--- src/rtl/program_feeder_if.sv ---
// program_feeder_if: handshake/status bundle between a program source
// (switches/buttons or a testbench) and the program_feeder block.
//   SW_data, Load, Start, Clear : program load and playback controls
//   Done                        : instruction-complete from the processor
//   DIN, Run                    : word and issue strobe to the processor
//   Count, PC                   : words loaded / playback read pointer
//   Busy, Halted, Full, Error   : status flags
// DEPTH must match the DEPTH of the program_feeder it connects to.
interface program_feeder_if #(
  parameter int DEPTH = 16
) ();
  localparam int AW = $clog2(DEPTH);

  logic [15:0] SW_data;
  logic        Load;
  logic        Start;
  logic        Clear;
  logic        Done;
  logic [15:0] DIN;
  logic        Run;
  logic [AW:0] Count;
  logic [AW-1:0] PC;
  logic        Busy;
  logic        Halted;
  logic        Full;
  logic        Error;

  // Source side: drives controls, observes feeder outputs.
  modport master (
    output SW_data, Load, Start, Clear, Done,
    input  DIN, Run, Count, PC, Busy, Halted, Full, Error
  );

  // Feeder side.
  modport slave (
    input  SW_data, Load, Start, Clear, Done,
    output DIN, Run, Count, PC, Busy, Halted, Full, Error
  );
endinterface

--- src/rtl/program_feeder.sv ---
// program_feeder: small program buffer that is filled word by word and then
// played back to a processor one instruction at a time.
//   Clock  : single rising-edge clock
//   Resetn : asynchronous active-low reset
//   bus    : program_feeder_if.slave (see interface for signal list)
// Words at or beyond Count read as 16'h0000. An instruction whose opcode
// field [8:6] equals MVI_OPCODE consumes the following word as its
// immediate, which stays on DIN while waiting for Done.
module program_feeder #(
  parameter int         DEPTH      = 16,
  parameter logic [2:0] MVI_OPCODE = 3'b001,
  parameter int         TIMEOUT    = 255
) (
  input logic            Clock,
  input logic            Resetn,
  program_feeder_if.slave bus
);
  localparam int AW = $clog2(DEPTH);
  localparam int WW = $clog2(TIMEOUT + 1);
  localparam logic [AW:0]   DEPTH_W = (AW + 1)'(DEPTH);
  localparam logic [AW-1:0] PC_MAX  = AW'(DEPTH - 1);
  localparam logic [WW-1:0] WD_LAST = WW'(TIMEOUT - 1);
  localparam logic [AW:0]   ONE_W   = (AW + 1)'(1);

  typedef enum logic [1:0] {
    IDLE  = 2'd0,
    ISSUE = 2'd1,
    WAIT  = 2'd2,
    HALT  = 2'd3
  } state_t;

  state_t        state_r;
  logic [15:0]   mem_r [DEPTH];
  logic [AW:0]   count_r;
  // One bit wider than PC so "past the last word" is representable.
  logic [AW:0]   ptr_r;
  logic [2:0]    opcode_r;
  logic [WW-1:0] wdog_r;
  logic          run_r;
  logic          error_r;
  logic [15:0]   din_r;
  logic          load_q_r;
  logic          start_q_r;

  logic          load_edge_s;
  logic          start_edge_s;
  logic          full_s;
  logic          mem_we_s;
  logic [AW:0]   ptr_inc_s;
  logic [AW:0]   next_ptr_s;
  logic [15:0]   rd_first_s;
  logic [15:0]   rd_cur_s;
  logic [15:0]   rd_inc_s;
  logic [15:0]   rd_next_s;

  // Buffer read that returns zero for any word not yet loaded.
  function automatic logic [15:0] read_word(input logic [AW:0] idx,
                                            input logic [AW:0] cnt);
    if (idx < cnt) begin
      return mem_r[idx[AW-1:0]];
    end else begin
      return 16'h0000;
    end
  endfunction

  assign load_edge_s  = bus.Load  & ~load_q_r;
  assign start_edge_s = bus.Start & ~start_q_r;
  assign full_s       = (count_r == DEPTH_W);
  // Start and Clear both pre-empt a Load arriving in the same cycle.
  assign mem_we_s     = (state_r == IDLE) & load_edge_s & ~start_edge_s &
                        ~bus.Clear & ~full_s;
  assign ptr_inc_s    = ptr_r + ONE_W;
  assign next_ptr_s   = (opcode_r == MVI_OPCODE) ? ptr_inc_s : ptr_r;
  assign rd_first_s   = read_word({(AW + 1){1'b0}}, count_r);
  assign rd_cur_s     = read_word(ptr_r, count_r);
  assign rd_inc_s     = read_word(ptr_inc_s, count_r);
  assign rd_next_s    = read_word(next_ptr_s, count_r);

  assign bus.DIN    = din_r;
  assign bus.Run    = run_r;
  assign bus.Count  = count_r;
  // After the last of DEPTH words the internal pointer reaches DEPTH;
  // the visible PC saturates instead of wrapping to zero.
  assign bus.PC     = (ptr_r >= DEPTH_W) ? PC_MAX : ptr_r[AW-1:0];
  assign bus.Busy   = (state_r == ISSUE) | (state_r == WAIT);
  assign bus.Halted = (state_r == HALT);
  assign bus.Full   = full_s;
  assign bus.Error  = error_r;

  // Registered copies of Load/Start for single-shot edge detection.
  always_ff @(posedge Clock or negedge Resetn) begin
    if (!Resetn) begin
      load_q_r  <= 1'b0;
      start_q_r <= 1'b0;
    end else begin
      load_q_r  <= bus.Load;
      start_q_r <= bus.Start;
    end
  end

  // Program buffer write port; contents deliberately survive reset.
  always_ff @(posedge Clock) begin
    if (mem_we_s) begin
      mem_r[count_r[AW-1:0]] <= bus.SW_data;
    end
  end

  // Playback FSM with registered Run/DIN/Error.
  always_ff @(posedge Clock or negedge Resetn) begin
    if (!Resetn) begin
      state_r  <= IDLE;
      count_r  <= '0;
      ptr_r    <= '0;
      opcode_r <= 3'b000;
      wdog_r   <= '0;
      run_r    <= 1'b0;
      error_r  <= 1'b0;
      din_r    <= 16'h0000;
    end else begin
      case (state_r)
        IDLE: begin
          if (bus.Clear) begin
            count_r <= '0;
            ptr_r   <= '0;
            error_r <= 1'b0;
            din_r   <= 16'h0000;
          end else if (start_edge_s) begin
            if (count_r != '0) begin
              ptr_r   <= '0;
              run_r   <= 1'b1;
              din_r   <= rd_first_s;
              state_r <= ISSUE;
            end
          end else if (load_edge_s && !full_s) begin
            count_r <= count_r + ONE_W;
          end
        end
        ISSUE: begin
          run_r    <= 1'b0;
          opcode_r <= rd_cur_s[8:6];
          ptr_r    <= ptr_inc_s;
          din_r    <= rd_inc_s;
          wdog_r   <= '0;
          state_r  <= WAIT;
        end
        WAIT: begin
          if (bus.Done) begin
            ptr_r <= next_ptr_s;
            if (next_ptr_s >= count_r) begin
              state_r <= HALT;
            end else begin
              run_r   <= 1'b1;
              din_r   <= rd_next_s;
              state_r <= ISSUE;
            end
          end else if (wdog_r == WD_LAST) begin
            error_r <= 1'b1;
            state_r <= HALT;
          end else begin
            wdog_r <= wdog_r + WW'(1);
          end
        end
        HALT: begin
          if (bus.Clear) begin
            count_r <= '0;
            ptr_r   <= '0;
            error_r <= 1'b0;
            din_r   <= 16'h0000;
            state_r <= IDLE;
          end else if (start_edge_s) begin
            error_r <= 1'b0;
            ptr_r   <= '0;
            run_r   <= 1'b1;
            din_r   <= rd_first_s;
            state_r <= ISSUE;
          end
        end
        default: begin
          run_r   <= 1'b0;
          state_r <= IDLE;
        end
      endcase
    end
  end
endmodule

--- src/flat_wrapper.sv ---
// flat-port wrapper written by rule: the top's interface ports become plain ports
module program_feeder_flat 
#(
  parameter int         DEPTH      = 16,
  parameter logic [2:0] MVI_OPCODE = 3'b001,
  parameter int         TIMEOUT    = 255
)
  (Clock, Resetn, bus_SW_data, bus_Load, bus_Start, bus_Clear, bus_Done, bus_DIN, bus_Run, bus_Count, bus_PC, bus_Busy, bus_Halted, bus_Full, bus_Error);
  program_feeder_if #(.DEPTH(DEPTH)) bus_i ();
  input logic Clock;
  input logic Resetn;
  input wire logic [$bits(bus_i.SW_data)-1:0] bus_SW_data;
  input wire logic [$bits(bus_i.Load)-1:0] bus_Load;
  input wire logic [$bits(bus_i.Start)-1:0] bus_Start;
  input wire logic [$bits(bus_i.Clear)-1:0] bus_Clear;
  input wire logic [$bits(bus_i.Done)-1:0] bus_Done;
  output wire logic [$bits(bus_i.DIN)-1:0] bus_DIN;
  output wire logic [$bits(bus_i.Run)-1:0] bus_Run;
  output wire logic [$bits(bus_i.Count)-1:0] bus_Count;
  output wire logic [$bits(bus_i.PC)-1:0] bus_PC;
  output wire logic [$bits(bus_i.Busy)-1:0] bus_Busy;
  output wire logic [$bits(bus_i.Halted)-1:0] bus_Halted;
  output wire logic [$bits(bus_i.Full)-1:0] bus_Full;
  output wire logic [$bits(bus_i.Error)-1:0] bus_Error;
  assign bus_i.SW_data = bus_SW_data;
  assign bus_i.Load = bus_Load;
  assign bus_i.Start = bus_Start;
  assign bus_i.Clear = bus_Clear;
  assign bus_i.Done = bus_Done;
  assign bus_DIN = bus_i.DIN;
  assign bus_Run = bus_i.Run;
  assign bus_Count = bus_i.Count;
  assign bus_PC = bus_i.PC;
  assign bus_Busy = bus_i.Busy;
  assign bus_Halted = bus_i.Halted;
  assign bus_Full = bus_i.Full;
  assign bus_Error = bus_i.Error;
  program_feeder #(.DEPTH(DEPTH), .MVI_OPCODE(MVI_OPCODE), .TIMEOUT(TIMEOUT)) u_core (.Clock(Clock), .Resetn(Resetn), .bus(bus_i));
endmodule
--- config.mk ---
export PLATFORM = asap7
export DESIGN_NAME = program_feeder_flat
export DESIGN_NICKNAME = d
export VERILOG_FILES = /design/src/rtl/program_feeder_if.sv /design/src/rtl/program_feeder.sv /design/src/flat_wrapper.sv
export SDC_FILE = /design/constraint.sdc
export NUM_CORES = 1
export LEC_CHECK = 0
export BUFFER_PORTS_ARGS = -buffer_cell BUFx2_ASAP7_75t_R
export CORE_ASPECT_RATIO = 1.4
export CORE_MARGIN = 1
export CORE_UTILIZATION = 65
export CORNER = TC
export DETAILED_ROUTE_END_ITERATION = 16
export HOLD_SLACK_MARGIN = 8.0
export MAX_ROUTING_LAYER = M5
export PLACE_DENSITY = 0.84
export SLEW_MARGIN = 0
export SYNTH_ARGS = -nofsm -noshare
export SYNTH_HDL_FRONTEND = slang
export SYNTH_SLANG_ARGS = --single-unit
--- constraint.sdc ---
# times in ps, capacitances in fF
create_clock -name Clock -period 1130 [get_ports Clock]
set_input_delay 282.5 -clock Clock [delete_from_list [all_inputs] [get_ports Clock]]
set_output_delay 282.5 -clock Clock [all_outputs]
set_load 0.5 [all_outputs]
==> metrics.md, run 1 <==
| Metric | Value |
|---|---|
| Inserted Clock Buffers | 17 |
| Crit-path most repeated cell | BUFx3 |
| Final Hold Viols | 0 |
| Yosys reg bits | between 200 and 300 |
| Placed standard-cell area | 263 um2 |
| First-pass GRT wire length | 9680 um |
| Die height | 25.9 um |
| Worst Skew | roughly 8 ps |
| Status | finished, final reports clean |
| Clock latency on the worst-skew pair | about 86 ps |
| IO Port Bufs | 51 |
| Area growth, synth to finish | 1.59% |
| Die width | 19.1 um |
| CTS H-Tree Depth | 1 |
| 1st-iter DRT viols | 701 |
| Cell Chain, Critical Path | BUFx6f -> INVx2 -> AND4x1 -> BUFx3 -> XNOR2x2 -> BUFx3 -> AND2x2 -> OR4x1 -> OA211x2 -> AO21x1 -> AOI22x1 |
| Yosys warnings | 1 |
| DRT Wirelength | 6510 um |
| Arrival time at the worst endpoint | 784 ps |
| Max IR drop VDD | about 1.8 mV |
| Synth area leaders | DFFHQNx1 28%, NAND2x1 11%, OA21x2 8.4% |
| Finished Cell Area | 270 um2 |
| Clock period minus final worst setup slack | 724 ps |
| RSZ-0062 raised after global routing | false |
| Non-filler instance count after layout | 2281 |
| Hold Path Class | flop to flop |
| Vias | 20100 |
| Rows | 88 |
| Max-cap violations | 0 |
| Nets@finish | between 2000 and 2500 |
| Max incr delay on CP | 94 ps |
| Critical path peak fanout | 80 |
| Placed Instances | 2252 |
| Cell taking the most area after synthesis | DFFHQNx1 |
| Lkg Pwr | 0.233 uW |
| Final core utilization | 66.7% |
| Place WS | 434 ps |
| # setup viols final | 0 |
| Count of hold-fix buffers inserted at cts | 0 |
| # IOs | 52 |
| Slew Limit Fails | 0 |
| Worst Setup SP | u_core.ptr_r[0] |
| Tot GR Track Use | 20.1% |
| Clock sink count | ~300 |
| R2r endpoint | u_core.bus.DIN[0] |
| Final antenna-violating net count | 0 |
| Detailed-placement wirelength estimate | 3840 um |
| CTS tree | built |
| Largest net degree at the start of global routing | 115 |
| Root Driver | BUFx8 |
| DRC Markers | 0 |
| Post-synth top area share | between 20 and 30% |
| R2R setup slack | 406 ps |
| RR Startpoint | u_core.ptr_r[0] |
| N_diodes | 0 |
| CP max stage cell | XNOR2x2 |
| First drt pass iteration count | 4 |
| Final period util | 64.0% |
| Share of cells above drive strength 1 | 32.1% |
| Setup Fix Bufs, Post-CTS | 0 |
| R2R cell count | 11 |
| Kind of critical path | flop to flop |
| Power per cell area | 5480 mW/mm2 |
| Crit path to | u_core.bus.DIN[0] |
| Worst Setup Slack, final | 406 ps |
| Starting Density | approximately two thirds |
| CP startpoint kind | flop |
| Max Clk Rate | 1380 MHz |
| Synthesized area per cell | 0.123 um2 |
| Vias in the first global route | approximately 18000 |
| GRT overflow | 0 |
| Asr flop ratio synth | 14.4% |
| Vias per cell | 8.83 |
| Yosys cell types | 45 |
| Mapped Area | 265 um2 |
| Top FF cell, synth | DFFHQNx1 |
| Worst Tran Pin Value | 267 ps |
| Slew HR | about 16% |
| # resized after CTS | 0 |
| Die ar. | about 490 um2 |
| RePlAce Congestion | ~0.65 |
| Cells after Synth | between 2000 and 2500 |
| Post-synthesis sequential area ratio | 34.3% |
| WL/cell | 2.85 um |
| Setup_tns | 0 ps |
| Core region area | 404 um2 |
| Maximum root-to-sink buffer count | 3 |
| Crit. End Element | flop |
| Clock slew at reported path FFs | roughly 17 ps |
| Worst EP required | 1190 ps |
sequential cells by signal, indices dropped and copies added (netlist names):
| name | count |
|---|---|
| u_core.bus.Run | 1 |
| u_core.ptr_r | 5 |
| u_core.opcode_r | 3 |
| u_core.wdog_r | 8 |
| u_core.bus.Error | 1 |
| u_core.bus.DIN | 16 |
| u_core.mem_r | 256 |
| u_core.bus.Count | 5 |
| u_core.state_r | 2 |
| u_core.start_q_r | 1 |
| u_core.load_q_r | 1 |
worst min-delay path by stage:
stage / cells after the start / startpoint / endpoint
6_report: 1 / u_core.bus.DIN[1] / u_core.bus.DIN[1]
4_1_cts: 1 / u_core.bus.DIN[12] / u_core.bus.DIN[12]
3_3_place_gp: 1 / u_core.bus.DIN[1] / u_core.bus.DIN[1]
2_1_floorplan: 1 / u_core.bus.DIN[0] / u_core.bus.DIN[0]
3_5_place_dp: 1 / u_core.bus.DIN[12] / u_core.bus.DIN[12]
5_1_grt: 1 / u_core.bus.DIN[12] / u_core.bus.DIN[12]
cell usage after synthesis, drive strengths merged (2+ instances only):
cell and count:
DFFASRHQN 43, OAI22 5, XNOR2 15, NOR2 73, AOI21 24, AND2 162, NAND3 3, OR4 53
OA21 218, AO32 9, AOI211 12, XOR2 2, BUF 198, NAND2 345, OR2 23, OA211 138
INV 111, DFFHQN 256, OR3 93, AO221 72, MAJ 4, NOR3 3, AO33 2, AO21 192
OAI21 10, AO31 3, AND4 5, AND3 63, AOI22 16
power by group:
group | internal (uW) | switching [uW] | leakage, uW | total [uW]
sequential | 424 | 82.1 | 0.0635 | 506
combinational | 379 | 366 | 0.160 | 745
clock | 117 | 110 | 0.00988 | 226
total | 920 | 557 | 0.233 | 1480
placed cells by master, fill, tap and decap left out, types with 63 or more instances in the layout:
cell type    n
AND3x1      63
OA211x2    138
DFFHQNx1   256
AO221x1     72
NOR2x1      72
OA21x2     218
INVx1      108
OR3x1       93
AO21x1     192
AND2x2     162
NAND2x1    344
cell families (layout without fill, tap and decap cells):
family                   count (synthesis)  in the layout  share of synthesized area, %
flip-flops                             299            299                          34.3
AND/OR/NAND/NOR                        824            824                          27.7
buffers and inverters                  309            212                          7.51
other                                    1             43                        0.0165
adder cells (fa/ha/maj)                  4              4                         0.198
XOR/XNOR                                17             17                          1.04
AO/OA/AOI/OAI                          706            706                          29.3
worst max-delay path: cells and delay by family, from the launching register on:
kind / cells / cell delay (ps)
AOI/OAI and AO/OA: 3 / 76
xor gates and xnor gates: 1 / 94
buffers and inverters: 4 / 277
DFF: 1 / 60
and+or+nand+nor: 3 / 136
layout make-up:
| class | instances | area [um2] |
|---|---|---|
| timing repair buffer | 72 | 5.73 |
| fill | 2099 | 134 |
| clock buffer | 26 | 6.33 |
| sequential | 299 | 91.0 |
| tap | 176 | 5.13 |
| clock inverter | 3 | 0.219 |
| multi-input combinational | 1551 | 155 |
| inverter | 111 | 4.91 |
| tie | 43 | 1.88 |
per-stage QoR:
step	hold WS, ps	power [uW]
6_report	56.8	1480
5_1_grt	58.8	1510
4_1_cts	57.0	1460
3_5_place_dp	57.4	1250
3_3_place_gp	57.1	1240
2_1_floorplan	55.0	1160
routing by layer:
layer | share of wire, % | global-route usage, % | up-vias | routed length, um
M1 | - | - | 7344 | -
M6 | 0 | - | 0 | 0
M4 | 12 | 2.97 | 143 | 807
M3 | 54 | 35.5 | 1586 | 3500
M7 | 0 | - | - | 0
M5 | 2.5 | 2.82 | 0 | 160
M2 | 31 | 32.7 | 11100 | 2040
No activity file was read; power rests on OpenSTA's default activity.
==> inputs of run 2 (changes only) <==
--- a/config.mk
+++ b/config.mk
@@ -8,12 +8,12 @@
 export BUFFER_PORTS_ARGS = -buffer_cell BUFx2_ASAP7_75t_R
 export CORE_ASPECT_RATIO = 1.4
 export CORE_MARGIN = 1
-export CORE_UTILIZATION = 65
+export CORE_UTILIZATION = 57
 export CORNER = TC
 export DETAILED_ROUTE_END_ITERATION = 16
 export HOLD_SLACK_MARGIN = 8.0
 export MAX_ROUTING_LAYER = M5
-export PLACE_DENSITY = 0.84
+export PLACE_DENSITY = 0.78
 export SLEW_MARGIN = 0
 export SYNTH_ARGS = -nofsm -noshare
 export SYNTH_HDL_FRONTEND = slang
==> constraint.sdc (replaced) <==
# times in ps, capacitances in fF
create_clock -name Clock -period 590 [get_ports Clock]
set_input_delay 147.5 -clock Clock [delete_from_list [all_inputs] [get_ports Clock]]
set_output_delay 147.5 -clock Clock [all_outputs]
set_load 0.5 [all_outputs]
==> metrics.md, run 2 (same netlist as run 1, synthesis figures left out) <==
| Metric | Value |
|---|---|
| Die width | 20.2 um (+6.1%) |
| Cell Int Power | 1760 uW (+91%) |
| Core region area | 462 um2 (+14%) |
| Maximum root-to-sink buffer count | 3 (unchanged) |
| Detailed-placement wirelength estimate | 4330 um (+13%) |
| WL/cell | 2.98 um (+4.3%) |
| Placed standard-cell area | 267 um2 (+1.4%) |
| 1st-iter DRT viols | 536 (-24%) |
| Slew Limit Fails | 0 (unchanged) |
| Vias in the first global route | 18200 (+2.6%) |
| Commonest non-fill, non-tap cell in the layout | NAND2x1 |
| Slew HR | 14.5% (-2.0 points) |
| Starting Density | 57.5% (-8.2 points) |
| Register share of total power | 33.9% (-0.4 points) |
| Status | finished, final reports clean |
| DRT Wirelength | 6920 um (+6.3%) |
| Critical path peak fanout | 106 (+33%) |
| Share of cells above drive strength 1 | 33.1% (+1.0 points) |
| Max reg flops | 256 (unchanged) |
| GRT overflow | 0 (unchanged) |
| Die ar. | 557 um2 (+13%) |
| Final antenna-violating net count | 0 (unchanged) |
| Clock sink count | 299 (unchanged) |
| Fillers | 2410 (+15%) |
| WHS | 56.4 ps (-0.452 ps) |
| IO Port Bufs | 51 (unchanged) |
| Crit. End Element | flop |
| CTS H-Tree Depth | 1 (unchanged) |
| RePlAce Congestion | 0.671 (+3.8%) |
| Worst EP required | 652 ps (-538 ps) |
| Setup_tns | 0 ps (unchanged) |
| Tot GR Track Use | 18.9% (-1.2 points) |
| Lkg Pwr | 0.240 uW (+3.0%) |
| CTS tree | built |
| Clock latency on the worst-skew pair | 87 ps (about the same) |
| Vias per cell | 8.84 (+0.14%) |
| Max-cap violations | 0 (unchanged) |
| Inserted Clock Buffers | 17 (unchanged) |
| # setup viols final | 0 (unchanged) |
| DRC Markers | 0 (unchanged) |
| Switching power | 1080 uW (+95%) |
| # IOs | 52 (unchanged) |
| Largest net degree at the start of global routing | 107 (-7.0%) |
| Vias | 20600 (+2.1%) |
| Rows | 94 (+6.8%) |
| Setup Fix Bufs, Post-CTS | 0 (unchanged) |
| Clock slew at reported path FFs | 23 ps (+5 ps) |
| First drt pass iteration count | 5 (+1) |
| Arrival time at the worst endpoint | 571 ps (-213 ps) |
| Cells on Worst Hold Path | 1 (unchanged) |
| Sw Ratio | 38.1% (+0.42 points) |
| R2R cell count | 10 (-1) |
| # resized after CTS | 0 (unchanged) |
| Area growth, synth to finish | 2.86% |
| RSZ-0062 raised after global routing | false |
| First-pass GRT wire length | 10200 um (+5.7%) |
| Hold Path Class | flop to flop |
| Final period util | 86.3% (+22 points) |
| Part of the power in combinational logic | 51.3% (+0.9 points) |
| Die height | 27.5 um (+6.3%) |
| R2R setup slack | 81 ps (-326 ps) |
| Clock power share | 14.7% (-0.6 points) |
| N_diodes | 0 (unchanged) |
| Final Hold Viols | 0 (unchanged) |
| Worst Skew | 7.34 ps (-0.515 ps) |
| Clock period minus final worst setup slack | 509 ps (-214 ps) |
| Max Clk Rate | 1960 MHz (+42%) |
| CP startpoint kind | flop |
| Commonest cells after routing, fill and taps aside | 344 x NAND2x1, 256 x DFFHQNx1, 218 x OA21x2 |
| Root Driver | BUFx8 |
| Kind of critical path | flop to flop |
| Worst Tran Pin Value | 274 ps (+6.45 ps) |
| Count of hold-fix buffers inserted at cts | 0 (unchanged) |
| Finished Cell Area | 273 um2 (+1.2%) |
| Max IR drop VDD | 3.94 mV (+120%) |
| Nets@finish | 2149 (+1.5%) |
| Power per cell area | 10400 mW/mm2 (+90%) |
-- run 2: changes by cell type in the layout (fill, tap and decap cells not counted), sizes merged --
cell | before | now
BUF | 98 | 130
-- run 2: power groups by stage --
stage	sequential (uW)	combinational (uW)	clock, uW
2_1_floorplan	948	1270	0
3_3_place_gp	980	1420	0
3_5_place_dp	981	1440	0
4_1_cts	964	1440	415
5_1_grt	973	1500	432
6_report	965	1460	418
-- run 2: layout make-up --
class | count | area [um2] | share of cell area (%)
timing repair buffer | 104 | 9.17 | 3.36
inverter | 111 | 4.91 | 1.80
sequential | 299 | 91.0 | 33.3
tap | 188 | 5.48 | 2.01
clock buffer | 26 | 5.89 | 2.16
clock inverter | 3 | 0.233 | 0.0854
tie | 43 | 1.88 | 0.689
multi-input combinational | 1551 | 155 | 56.6
-- run 2: path summary, 6_finish.rpt --
kind | start | endpoint
setup / recovery | u_core.ptr_r[1] | u_core.bus.DIN[2]
hold / removal | u_core.bus.DIN[15] | u_core.bus.DIN[15]
setup reg to reg | u_core.ptr_r[1] | u_core.bus.DIN[2]
hold reg to reg | u_core.bus.DIN[15] | u_core.bus.DIN[15]
max in group asynchronous | Resetn | u_core.bus.DIN[10]
min in group asynchronous | Resetn | u_core.ptr_r[3]
-- run 2: routing by layer --
metal  routed length, um  vias up  track usage (%)  part of all wire [%]
M7                     0        -                -                     0
M6                     0        0                -                     0
M5                   225        0             3.11                   3.3
M4                   935      208             2.72                    14
M3                  3600     1776             32.5                    52
M2                  2150    11200             31.7                    31
M1                     -     7408                -                     -
-- run 2: stage by stage --
stage / setup slack (ps) / instances / power, uW / utilization, %
floorplan: 145 / 2202 / 2220 / -
global placement: 87.9 / 2296 / 2400 / 57.8
detailed placement: 83.3 / 2296 / 2420 / 57.8
CTS: 90.2 / 2325 / 2820 / 59.1
global route: 77.1 / 2325 / 2910 / 59.1
finish: 80.8 / 2325 / 2840 / 59.1
-- run 2: critical path, stage by stage, from the launching register on --
cell and delay, ps:
DFFASRHQNx1 89, BUFx6f 39, BUFx6f 38, AND2x2 68, AOI21x1 14, AO221x1 30
OA211x2 32, NOR2x1 11, OR3x1 29, OA211x2 39, AOI22x1 15
